`src/rtl/fixed_mul_arbiter.sv`:
```
// Round-robin front end that shares one pipelined Q4.28 multiplier among NREQ requesters.
// A tag FIFO records the owner of every in-flight product, so responses are routed without knowing the multiplier latency.
module fixed_mul_arbiter #(
  parameter int WIDTH     = 32,
  parameter int FRAC      = 28,
  parameter int NREQ      = 4,
  parameter int TAG_DEPTH = 8
) (
  input  logic                  clk,
  input  logic                  rst,
  input  logic [NREQ-1:0]       req_valid,
  output logic [NREQ-1:0]       req_ready,
  input  logic [NREQ*WIDTH-1:0] req_a,
  input  logic [NREQ*WIDTH-1:0] req_b,
  output logic [NREQ-1:0]       rsp_valid,
  output logic [WIDTH-1:0]      rsp_result,
  output logic [WIDTH-1:0]      mul_a,
  output logic [WIDTH-1:0]      mul_b,
  output logic                  mul_valid_in,
  input  logic [WIDTH-1:0]      mul_result,
  input  logic                  mul_valid_out,
  output logic                  busy,
  output logic                  err_orphan
);
  localparam int RRW = $clog2(NREQ);
  localparam int PW  = $clog2(TAG_DEPTH);
  localparam int CW  = PW + 1;

  if (NREQ < 2 || NREQ > 8) begin : g_bad_nreq
    $error("fixed_mul_arbiter: NREQ must be in 2..8");
  end
  if (TAG_DEPTH < 2 || (TAG_DEPTH & (TAG_DEPTH - 1)) != 0) begin : g_bad_depth
    $error("fixed_mul_arbiter: TAG_DEPTH must be a power of 2 and at least 2");
  end
  if (FRAC < 0 || FRAC >= WIDTH) begin : g_bad_frac
    $error("fixed_mul_arbiter: FRAC must lie inside WIDTH");
  end

  logic [RRW-1:0]   rr;
  logic [RRW-1:0]   rr_next;
  logic [RRW-1:0]   grant_idx;
  logic [NREQ-1:0]  grant;
  logic             issue;
  logic             pop;
  logic             orphan;
  logic             fifo_full;
  logic [CW-1:0]    count;
  logic [PW-1:0]    wr_ptr;
  logic [PW-1:0]    rd_ptr;
  logic [RRW-1:0]   tag_mem [TAG_DEPTH];
  logic [RRW-1:0]   head_tag;
  logic [NREQ-1:0]  head_onehot;
  logic [WIDTH-1:0] sel_a;
  logic [WIDTH-1:0] sel_b;

  // Full is judged on the registered count alone, so a pop never frees a slot in the same cycle.
  assign fifo_full = (count == CW'(TAG_DEPTH));

  // Scanning from the far end lets the candidate nearest rr overwrite the others.
  always_comb begin : grant_search
    int             idx;
    logic [RRW-1:0] cand;
    grant     = '0;
    grant_idx = '0;
    idx       = 0;
    cand      = '0;
    if (!fifo_full && !rst) begin
      for (int k = NREQ - 1; k >= 0; k--) begin
        idx = int'(rr) + k;
        if (idx >= NREQ) idx = idx - NREQ;
        cand = RRW'(idx);
        if (req_valid[cand]) begin
          grant       = '0;
          grant[cand] = 1'b1;
          grant_idx   = cand;
        end
      end
    end
  end

  assign req_ready = grant;
  assign issue     = |grant;
  assign sel_a     = req_a[int'(grant_idx)*WIDTH +: WIDTH];
  assign sel_b     = req_b[int'(grant_idx)*WIDTH +: WIDTH];
  assign rr_next   = (int'(grant_idx) == NREQ - 1) ? '0 : grant_idx + 1'b1;

  assign pop      = mul_valid_out & (count != '0);
  assign orphan   = mul_valid_out & (count == '0);
  assign head_tag = tag_mem[rd_ptr];

  always_comb begin
    head_onehot = '0;
    for (int i = 0; i < NREQ; i++) begin
      head_onehot[i] = (head_tag == RRW'(i));
    end
  end

  always_ff @(posedge clk) begin
    if (issue) tag_mem[wr_ptr] <= grant_idx;
  end

  always_ff @(posedge clk or posedge rst) begin
    if (rst) begin
      rr           <= '0;
      wr_ptr       <= '0;
      rd_ptr       <= '0;
      count        <= '0;
      mul_a        <= '0;
      mul_b        <= '0;
      mul_valid_in <= 1'b0;
      rsp_valid    <= '0;
      rsp_result   <= '0;
      err_orphan   <= 1'b0;
    end else begin
      mul_valid_in <= issue;
      if (issue) begin
        rr     <= rr_next;
        mul_a  <= sel_a;
        mul_b  <= sel_b;
        wr_ptr <= wr_ptr + 1'b1;
      end
      rsp_valid <= pop ? head_onehot : '0;
      if (pop) begin
        rd_ptr     <= rd_ptr + 1'b1;
        rsp_result <= mul_result;
      end
      case ({issue, pop})
        2'b10:   count <= count + 1'b1;
        2'b01:   count <= count - 1'b1;
        default: count <= count;
      endcase
      if (orphan) err_orphan <= 1'b1;
    end
  end

  assign busy = (count != '0) | mul_valid_in;

endmodule

```
`config.mk`:
```
export PLATFORM = ihp-sg13g2
export DESIGN_NAME = fixed_mul_arbiter
export DESIGN_NICKNAME = d
export VERILOG_FILES = /design/src/rtl/fixed_mul_arbiter.sv
export SDC_FILE = /design/constraint.sdc
export NUM_CORES = 1
export LEC_CHECK = 0
export ABC_CLOCK_PERIOD_IN_PS = 5900
export BUFFER_PORTS_ARGS = -buffer_cell sg13g2_buf_4
export CAP_MARGIN = 25
export CORE_UTILIZATION = 52
export CTS_CLUSTER_SIZE = 6
export DETAILED_ROUTE_END_ITERATION = 16
export HOLD_SLACK_MARGIN = 0.1
export PLACE_DENSITY = 0.95
export SLEW_MARGIN = 20
export SYNTH_ARGS = -nofsm -noshare
export SYNTH_HDL_FRONTEND = slang
export SYNTH_SLANG_ARGS = --single-unit
```
`constraint.sdc`:
```
create_clock -name clk -period 5.9 [get_ports clk]
set_input_delay 1.18 -clock clk [delete_from_list [all_inputs] [get_ports clk]]
set_output_delay 1.18 -clock clk [all_outputs]
set_load 0.005 [all_outputs]
```
==> metrics.yaml, run 1 <==
status:
  status: "finished, violations left"
  violations: "fanout limit"
sta:
  finalSetupViolations: 0
  drv_slew: 0
  slew_headroom_pct: 79.7
  drv_fanout: 1
  tns_ps: 0
  fin_crit_ps: 3610
  finalCritPeriodShare_pct: 61.2
  fmaxAchievable_ghz: 0.277
  finClkSkew_ps: 7.74
  hold_viol: 0
  tightest_slew_ps: 510
  rsz0062_at_grt: "no"
setup_path:
  cp_slowest_cell: "a221oi_1"
  start_kind: "input pin"
  worstSetupEndpointType: "primary output"
  crit_required_ps: 4720
  cp_max_fo: 8
  r2r_cells: 10
  crit_path_frequent_cell: "buf_4"
  crit_type: "input pin to primary output"
  max_stage_delay_ps: 430
  path_cells: "buf_4 > nor2_1 > a221oi_1 > buf_1 > and3_1 > buf_4"
  cp.arrival_ps: 2430
synth:
  ys_seq_elements: 130
  synthCells: 816
  ys_seq_area_share_pct: 47.4
  postSynthAreaPerCell_sq_um: 16.5
  yosys_warnings: 1
  synth_cell_type_count: 32
  synth.area.mux_share_pct: 7.62
  synth_compound_area_share_pct: 17.5
  synth_area_sq_um: 13400
  synth_comb_area_leader: "compound AO/OA/AOI/OAI gates"
  synthXorXnorAreaFrac_pct: 0.972
  synth-simple-area-share_pct: 13.5
floorplan:
  io_pins: 402
  die-area_sq_um: 38300
  row_count: 42
  taps: 0
  core-area_sq_um: 25500
  die_x_microns: 196
  initial_core_util_pct: 52.8
  die_y_microns: 196
final_layout:
  syn2layout_area_growth_pct: 53.9
  utilization_pct: 81.2
  drive_gt1_share_pct: 34.5
  final_common_cell: "buf_4"
  layout.nets: 1605
  mostFrequentLayoutCells: "401 x buf_4, 141 x inv_1, 139 x o21ai_1"
  fin_cells: 1310
  diodes: 0
  fillers: 855
global_routing:
  first_global_vias: 8460
  grt_use_total_pct: 15.7
  grt_start_max_net_pins: 17
  grt_pass1_wl_microns: 67500
  antenna_found_initial: 0
  overflow: 0
cts:
  clk_latency_ps: 370
  cts_root_buf: "buf_8"
  htreeDepth: 5
  clkSinkCount: 130
  clk_pin_slew_worst_paths_ps: 20
  cts_buffer_depth: 3
  cts_tree: "done"
  cts_setup_buffers: 0
  ctsResizeCount: 0
  cts_buffers: 49
  cts_hold_buffers: 0
power_and_ir_drop:
  p_leak_nw: 540
  pwr_density_cell_nw_per_um2: 203
  irDropWorstVdd_v: 0.00196
routing:
  avgViaCountPerCell: 6.38
  dr.pass1.iters: 5
  drt-wirelength-per-cell_microns: 35.0
  drc: 0
  postRouteAntennaNets: 0
  drt_wl_total_microns: 45900
  drtIter0Drc: 786
  vias: 8359
hold_path:
  hold_path.class: "flip-flop to flip-flop"
  holdPathStages: 1
job:
  drv_cap: 0
placed_design:
  gp_congestion: 0.654
  place_inst: 1259
  dp_hpwl_microns: 35900
  port_buffers: 401
==> state kept, by name (all words and copies together) (netlist names) <==
signal	cells
mul_a	32
mul_valid_in	1
rsp_result	32
rsp_valid	4
tag_mem	16
mul_b	32
err_orphan	1
rd_ptr	3
rr	2
count	4
wr_ptr	3
==> critical path, delay by kind of cell <==
family | cells | cell delay (ps)
and+or+nand+nor | 2 | 340
buffers and inverters | 3 | 490
AOI/OAI and AO/OA | 1 | 430
==> synth_stat cells, drive strengths merged <==
cell type	n	share of area, %
mux2	48	6.5
buf	79	7.3
a21o	3	0.28
or2	65	4.4
nor2b	8	0.57
xor2	2	0.22
inv	139	5.6
nor4	1	0.081
a22oi	2	0.16
nor3	3	0.20
and4	1	0.11
nand4	67	5.4
o21ai	139	9.4
tiehi	1	0.054
and2	7	0.47
nand3	7	0.47
xnor2	7	0.76
mux4	4	1.1
nand2b	4	0.27
nand2	15	0.84
nand3b	1	0.095
nor2	8	0.43
dfrbpq	130	47
and3	2	0.19
a21oi	5	0.34
a221oi	68	7.3
==> metal layers <==
| layer | GRT usage [%] | vias to the layer above | wire, microns |
|---|---|---|---|
| Metal5 | 0 | - | 43 |
| Metal3 | 23.7 | 520 | 20100 |
| Metal1 | - | 3934 | - |
| Metal4 | 0.973 | 8 | 3150 |
| Metal2 | 40.2 | 3897 | 22500 |
==> final timing paths <==
check	startpoint	to	slack [ps]
max	req_valid[1]	req_ready[1]	2290
min	err_orphan	err_orphan	290
max reg2reg	count[1]	mul_b[12]	3290
min reg2reg	err_orphan	err_orphan	290
max in group asynchronous	rst	rsp_valid[0]	3920
min in group asynchronous	rst	count[3]	1170
==> layout make-up <==
class,instances,area (sq um),area share (%)
tie,16,116,0.562
timing repair buffer,507,6590,31.9
clock buffer,49,1500,7.28
clock inverter,2,10.9,0.0527
sequential,130,6370,30.8
multi-input combinational,467,5330,25.8
inverter,139,757,3.66
==> stage by stage <==
| step | hold slack, ps | instance area, sq um | setup WS [ps] | power, mW |
|---|---|---|---|---|
| after floorplan | 262 | 13500 | 2560 | 2.40 |
| after global placement | 273 | 19200 | 2400 | 2.94 |
| after detailed placement | 279 | 19200 | 2370 | 3.00 |
| after CTS | 290 | 20700 | 2320 | 4.18 |
| after global routing | 300 | 20700 | 2190 | 4.35 |
| final | 292 | 20700 | 2290 | 4.19 |
==> power by group <==
part / switching (mW) / internal [mW]
combinational: 0.541 / 0.664
sequential: 0.176 / 1.66
clock: 0.343 / 0.803
total: 1.06 / 3.13
==> kinds of logic after synthesis <==
family / after synthesis
mux: 52
buf+inv: 218
other cells: 1
simple gates: 189
flops: 130
xor+xnor: 9
compound gates: 217
(Power assumes the default switching activity.)
==> run 2: changes to the inputs <==
--- a/config.mk
+++ b/config.mk
@@ -5,14 +5,14 @@
 export SDC_FILE = /design/constraint.sdc
 export NUM_CORES = 1
 export LEC_CHECK = 0
-export ABC_CLOCK_PERIOD_IN_PS = 5900
+export ABC_CLOCK_PERIOD_IN_PS = 2950
 export BUFFER_PORTS_ARGS = -buffer_cell sg13g2_buf_4
 export CAP_MARGIN = 25
-export CORE_UTILIZATION = 52
+export CORE_UTILIZATION = 44
 export CTS_CLUSTER_SIZE = 6
 export DETAILED_ROUTE_END_ITERATION = 16
 export HOLD_SLACK_MARGIN = 0.1
-export PLACE_DENSITY = 0.95
+export PLACE_DENSITY = 0.88
 export SLEW_MARGIN = 20
 export SYNTH_ARGS = -nofsm -noshare
 export SYNTH_HDL_FRONTEND = slang
==> constraint.sdc (replaced) <==
create_clock -name clk -period 2.95 [get_ports clk]
set_input_delay 0.59 -clock clk [delete_from_list [all_inputs] [get_ports clk]]
set_output_delay 0.59 -clock clk [all_outputs]
set_load 0.005 [all_outputs]
==> run 2 against run 1 <==
Net effect:
- the run still ends with fanout limit unresolved
- first-iteration DRC count decreased by 17%
- hold slack improved by 9.9 ps
- total power increased by 97%
- final area about the same
- register-to-register slack got worse by 2300 ps
==> metrics.yaml, run 2 (synthesized netlist as in run 1, its figures left out) <==
status:
  status: "finished, violations left"
  violations: "fanout limit"
cts:
  cts_setup_buffers: 0  # unchanged
  ctsResizeCount: 0  # unchanged
  cts_root_buf: "buf_8"
  cts_tree: "done"
  cts_buffer_depth: 3  # unchanged
  clk_pin_slew_worst_paths_ps: 20  # about the same
  htreeDepth: 5  # unchanged
  cts_buffers: 49  # unchanged
  clkSinkCount: 130  # unchanged
  clk_latency_ps: 360  # about the same
  cts_hold_buffers: 0  # unchanged
final_layout:
  reg_top3: "mul_a x32, mul_b x32, rsp_result x32"
  drive_gt1_share_pct: 34.6  # +0.050 points
  syn2layout_area_growth_pct: 53.9  # about the same
  diodes: 0  # unchanged
  mostFrequentLayoutCells: "401 x buf_4, 141 x inv_1, 139 x o21ai_1"
  final_common_cell: "buf_4"
  layout.nets: 1606  # +0.062%
setup_path:
  crit_required_ps: 2360  # -2360 ps
  crit_type: "flip-flop to primary output"
  max_stage_delay_ps: 490  # +60 ps
  path_cells: "buf_1 > o21ai_1 > and2_1 > o21ai_1 > inv_1 > buf_4"
  cp.arrival_ps: 1690  # -740 ps
  start_kind: "flip-flop"
  cp_top_family: "compound AO/OA/AOI/OAI gates"
  critPathBufInv: 3  # unchanged
  crit_path_frequent_cell: "o21ai_1"
  cp_slowest_cell: "o21ai_1"
  cp_max_fo: 7  # -1
  worstSetupEndpointType: "primary output"
global_routing:
  first_global_vias: 8297  # -1.9%
  grt_start_max_net_pins: 17  # unchanged
  overflow: 0  # unchanged
  grt_pass1_wl_microns: 63200  # -6.3%
  antenna_found_initial: 0  # unchanged
  grt_use_total_pct: 12.7  # -3.0 points
routing:
  vias: 7936  # -5.1%
  drc: 0  # unchanged
  dr.pass1.iters: 5  # unchanged
  avgViaCountPerCell: 6.05  # -5.1%
  drt-wirelength-per-cell_microns: 32.6  # -6.8%
  wl_metal2_microns: 20400  # -9.7%
  drtIter0Drc: 652  # -17%
  routed-wl-metal3_microns: 20100  # about the same
  drt_wl_total_microns: 42800  # -6.8%
  postRouteAntennaNets: 0  # unchanged
  wl_metal4_microns: 2230  # -29%
floorplan:
  die_x_microns: 210  # +7.2%
  taps: 0  # unchanged
  row_count: 45  # +7.1%
  io_pins: 402  # unchanged
  initial_core_util_pct: 45.3  # -7.5 points
  die_y_microns: 210  # +7.2%
  die-area_sq_um: 44000  # +15%
  core-area_sq_um: 29600  # +16%
sta:
  fmaxAchievable_ghz: 0.439
  fin_crit_ps: 2280
  tns_ps: 0  # unchanged
  finClkSkew_ps: 4.41  # -3.33 ps
  hold_viol: 0  # unchanged
  drv_fanout: 1  # unchanged
  drv_slew: 0  # unchanged
  tightest_slew_ps: 627  # +117 ps
  finalSetupViolations: 0  # unchanged
  rsz0062_at_grt: "no"
  slew_headroom_pct: 75.0  # -4.7 points
  finalCritPeriodShare_pct: 77.2
placed_design:
  dp_hpwl_microns: 35200  # -2.2%
  gp_congestion: 0.631  # -3.5%
  port_buffers: 401  # unchanged
power_and_ir_drop:
  p_leak_nw: 775  # +44%
  finalPower_mw: 8.27  # +97%
  pwr_density_cell_nw_per_um2: 400  # +97%
  irDropWorstVdd_v: 0.00499  # +160%
job:
  drv_cap: 0  # unchanged
hold_path:
  hold_path.class: "flip-flop to flip-flop"
==> run 2: report_power, final <==
| part | total (mW) | switching, mW | internal, mW |
|---|---|---|---|
| sequential | 3.66 | 0.329 | 3.33 |
| combinational | 2.35 | 1.02 | 1.33 |
| clock | 2.26 | 0.650 | 1.61 |
==> run 2: worst register-to-register path, stage delays in order, from the launching register on <==
cell and delay, ps:
dfrbpq_1 220, buf_1 160, o21ai_1 110, and2_1 100
o21ai_1 490, buf_1 280, buf_1 240, o21ai_1 150
a221oi_1 100
==> run 2: final cells by class <==
cell class / count / area, sq um
fillers: 1310 / 8960
repair buffers: 508 / 6600
flip-flops and latches: 130 / 6370
multi-input cells: 467 / 5330
clock buffers: 49 / 1500
inverters: 139 / 757
tie cells: 16 / 116
clock inverters: 2 / 10.9
==> run 2: final timing paths <==
path / slack, ps / depth (start not counted) / end / startpoint
min reg2reg: 300 / 2 / tag_mem[1][1] / tag_mem[1][1]
max in group asynchronous: 1630 / 5 / mul_a[16] / rst
min in group asynchronous: 570 / 2 / rsp_result[0] / rst
max reg2reg: 980 / 8 / mul_b[7] / rr[1]
min: 300 / 2 / tag_mem[1][1] / tag_mem[1][1]
max: 670 / 6 / req_ready[0] / rr[1]
==> run 2: per-stage QoR <==
step	hold WS (ps)	util, %	setup WS, ps	area (sq um)	cells
after global routing	323	69.8	501	20700	1311
after global placement	278	64.7	721	19200	1260
after detailed placement	294	64.7	628	19200	1260
after CTS	302	69.8	683	20700	1311
final	301	69.8	673	20700	1311
after floorplan	262	-	197	13500	831
==> run 2: routing by layer <==
layer,vias up,global-route usage (%),part of all wire [%]
Metal1,3935,-,-
Metal2,3683,29.8,48
Metal3,312,21.1,47
Metal4,6,1.11,5.2
Metal5,-,0,0.13
==> run 3: changes to the inputs <==
--- a/config.mk
+++ b/config.mk
@@ -5,7 +5,8 @@
 export SDC_FILE = /design/constraint.sdc
 export NUM_CORES = 1
 export LEC_CHECK = 0
-export ABC_CLOCK_PERIOD_IN_PS = 2950
+export ABC_AREA = 1
+export ABC_CLOCK_PERIOD_IN_PS = 1870
 export BUFFER_PORTS_ARGS = -buffer_cell sg13g2_buf_4
 export CAP_MARGIN = 25
 export CORE_UTILIZATION = 44
==> constraint.sdc (replaced) <==
create_clock -name clk -period 1.87 [get_ports clk]
set_input_delay 0.374 -clock clk [delete_from_list [all_inputs] [get_ports clk]]
set_output_delay 0.374 -clock clk [all_outputs]
set_load 0.005 [all_outputs]
==> run 3 against run 2 <==
Net effect:
- the flow finishes with violations (fanout limit, setup timing)
- synthesized cell count fell by 0.12%
- die area fell by 1.2%
- sequential power rose by 66%
- clock skew rose by 4.7 ps
- first-iteration DRC count fell by 7.5%
- via count rose by 14%
- synthesized area fell by 1.5%
- register-to-register slack got worse by 1300 ps
- final area rose by 11%
- final cell count rose by 8.6%
- count of clock-buffer cells in the layout did not move
- critical path depth rose by 16
- largest power group is now combinational logic
==> metrics.yaml, run 3 <==
routing:
  drtIter0Drc: 603  # -7.5%
  postRouteAntennaNets: 0  # unchanged
  avgViaCountPerCell: 6.37  # +5.3%
  wl_metal2_microns: 25300  # +24%
  vias: 9076  # +14%
  drt_wl_total_microns: 50200  # +17%
  drt-wirelength-per-cell_microns: 35.2  # +8.0%
  drc: 0  # unchanged
  highest_layer: "Metal5"
  wl_metal4_microns: 4320  # +93%
  routed-wl-metal3_microns: 20400  # +1.3%
  dr.pass1.iters: 5  # unchanged
global_routing:
  grt_pass1_wl_microns: 63900  # +1.2%
  grt_use_total_pct: 13.2  # +0.41 points
  grt_start_max_net_pins: 17  # unchanged
  antenna_found_initial: 0  # unchanged
  first_global_vias: 8456  # +1.9%
  overflow: 0  # unchanged
sta:
  hold_viol: 0  # unchanged
  tns_ps: -13440  # -13440 ps
  finalCritPeriodShare_pct: 118
  finalSetupViolations: 93  # +93
  slew_headroom_pct: 87.1  # +12 points
  fmaxAchievable_ghz: 0.454
  fin_hold_ws_ps: 201  # -100 ps
  drv_fanout: 1  # unchanged
  drv_slew: 0  # unchanged
  fin_crit_ps: 2200
  tightest_slew_ps: 324  # -303 ps
  fin_ws_ps: -332  # -1000 ps
  rsz0062_at_grt: "yes"
  finClkSkew_ps: 9.13  # +4.72 ps
floorplan:
  die_y_microns: 208  # -0.62%
  taps: 0  # unchanged
  initial_core_util_pct: 45.0  # -0.30 points
  io_pins: 402  # unchanged
  die_x_microns: 208  # -0.62%
  row_count: 45  # unchanged
  core-area_sq_um: 29400  # -0.83%
  die-area_sq_um: 43500  # -1.2%
setup_path:
  worstSetupEndpointType: "flip-flop"
  cp.arrival_ps: 2450  # +760 ps
  crit_end: "count[3]"
  worstReg2RegStart: "rr[0]"
  r2r_cells: 22  # +14
  r2r_setup_slack_ps: -330  # -1310 ps
  cp-startpoint: "rr[0]"
  cp_max_fo: 7  # unchanged
  rr_endpoint: "count[3]"
  crit_required_ps: 2120  # -240 ps
  crit_type: "flip-flop to flip-flop"
  start_kind: "flip-flop"
placed_design:
  place_area_sq_um: 20100  # +4.9%
  gp_congestion: 0.630  # -0.27%
  dp_slack_ps: -88.6  # -717 ps
  port_buffers: 401  # unchanged
  dp_hpwl_microns: 35100  # -0.31%
hold_path:
  hold_path.class: "input pin to flip-flop"
final_layout:
  final_common_cell: "buf_4"
  layout.nets: 1719  # +7.0%
  diodes: 0  # unchanged
  drive_gt1_share_pct: 42.4  # +7.9 points
  syn2layout_area_growth_pct: 72.8
  mostFrequentLayoutCells: "412 x buf_4, 161 x nand2_1, 128 x dfrbpq_1"
  reg_top3: "mul_a x32, mul_b x32, rsp_result x32"
  design_area_sq_um: 22900  # +11%
cts:
  clk_latency_ps: 370  # about the same
  clkSinkCount: 130  # unchanged
  cts_buffers: 49  # unchanged
  cts_buffer_depth: 3  # unchanged
  clk_pin_slew_worst_paths_ps: 30  # about the same
  cts_root_buf: "buf_8"
  cts_hold_buffers: 0  # unchanged
  htreeDepth: 5  # unchanged
  cts_tree: "done"
synth:
  yosysMostFrequentCell: "nand2_1"
  yosysTopAreaCell: "dfrbpq_1"
  synth_ff_type: "dfrbpq_1"
  synth_area_sq_um: 13200  # -1.5%
  synth_cell_type_count: 29  # -9.4%
  synthTopCellsByCount: "177 x nand2_1, 136 x a21oi_1, 130 x dfrbpq_1, 97 x mux2_1, 67 x a22oi_1"
  synth.top_cells.by_area: "dfrbpq_1 48%, mux2_1 13%, nand2_1 9.7%, a21oi_1 9.3%, a22oi_1 5.5%"
  ys_seq_elements: 130  # unchanged
  postSynthAreaPerCell_sq_um: 16.2  # -1.4%
  synth_top_area_share_pct: 48.1  # +0.72 points
  synthCells: 815  # -0.12%
  yosys_warnings: 1  # unchanged
  ys_seq_area_share_pct: 48.1  # +0.72 points
status:
  violations: "fanout limit, setup timing"
  status: "finished, violations left"
power_and_ir_drop:
  pwr_density_cell_nw_per_um2: 869  # +120%
  p_leak_nw: 692  # -11%
  irDropWorstVdd_v: 0.0249  # +400%
  finalPower_mw: 19.9  # +140%
job:
  drv_cap: 0  # unchanged
run 3: logic make-up after synthesis:
logic type	share of synthesized area [%]
and+or+nand+nor	15.4
AOI/OAI and AO/OA	17.2
buffers and inverters	5.03
other	0.0548
xor gates and xnor gates	0.877
DFF	48.1
muxes	13.3
run 3: power by group:
group	internal, mW	switching, mW
Combinational	5.57	4.62
Clock	2.53	1.07
Sequential	5.53	0.552
Total	13.6	6.24
run 3: critical path: stages, from the launching register on:
cell and delay [ps]:
dfrbpq_2 210, buf_8 100, nor2_2 110, nor2_2 80, nand2_2 60, nand2_2 110
buf_1 120, nor2_2 60, nand3_1 120, nand2_2 60, nand2_2 50, nand2_2 40
nand2_2 60, buf_2 90, buf_2 90, nand3_1 50, buf_4 110, buf_1 120
xnor2_1 160, nand3_1 140, nand2_2 60, nand2_2 50, nand2_2 30
run 3: area by class of cell:
| type | count | area, sq um |
|---|---|---|
| clock inverters | 2 | 10.9 |
| flip-flops and latches | 130 | 6370 |
| multi-input cells | 598 | 6330 |
| repair buffers | 603 | 8370 |
| clock buffers | 49 | 1500 |
| fillers | 1057 | 6520 |
| inverters | 26 | 167 |
| tie cells | 16 | 116 |
run 3: worst min path at each step:
stage / startpoint / end / slack (ps) / depth (start not counted)
detailed placement: rd_ptr[0] / rd_ptr[0] / 280 / 1
global route: mul_result[31] / rsp_result[31] / 170 / 2
finish: mul_result[31] / rsp_result[31] / 200 / 2
global placement: rd_ptr[0] / rd_ptr[0] / 270 / 1
floorplan: tag_mem[0][0] / tag_mem[0][0] / 270 / 2
CTS: mul_valid_out / err_orphan / 170 / 3
run 3: per-stage QoR:
step / cells / utilization [%]
2_1_floorplan: 830 / -
3_3_place_gp: 1326 / 68.4
3_5_place_dp: 1326 / 68.4
4_1_cts: 1394 / 74.5
5_1_grt: 1424 / 77.8
6_report: 1424 / 77.8
run 3: metal layers:
metal	up-vias	GRT usage [%]
Metal1	4151	-
Metal4	19	0.266
Metal3	620	19.7
Metal5	-	0
Metal2	4286	34.2
run 3: timing repair:
action	in CTS	in global routing
pin swaps	15	24
setup buffers	18	32
gates cloned	0	0
endpoints found under the setup margin	12	92
gates resized for setup	31	92
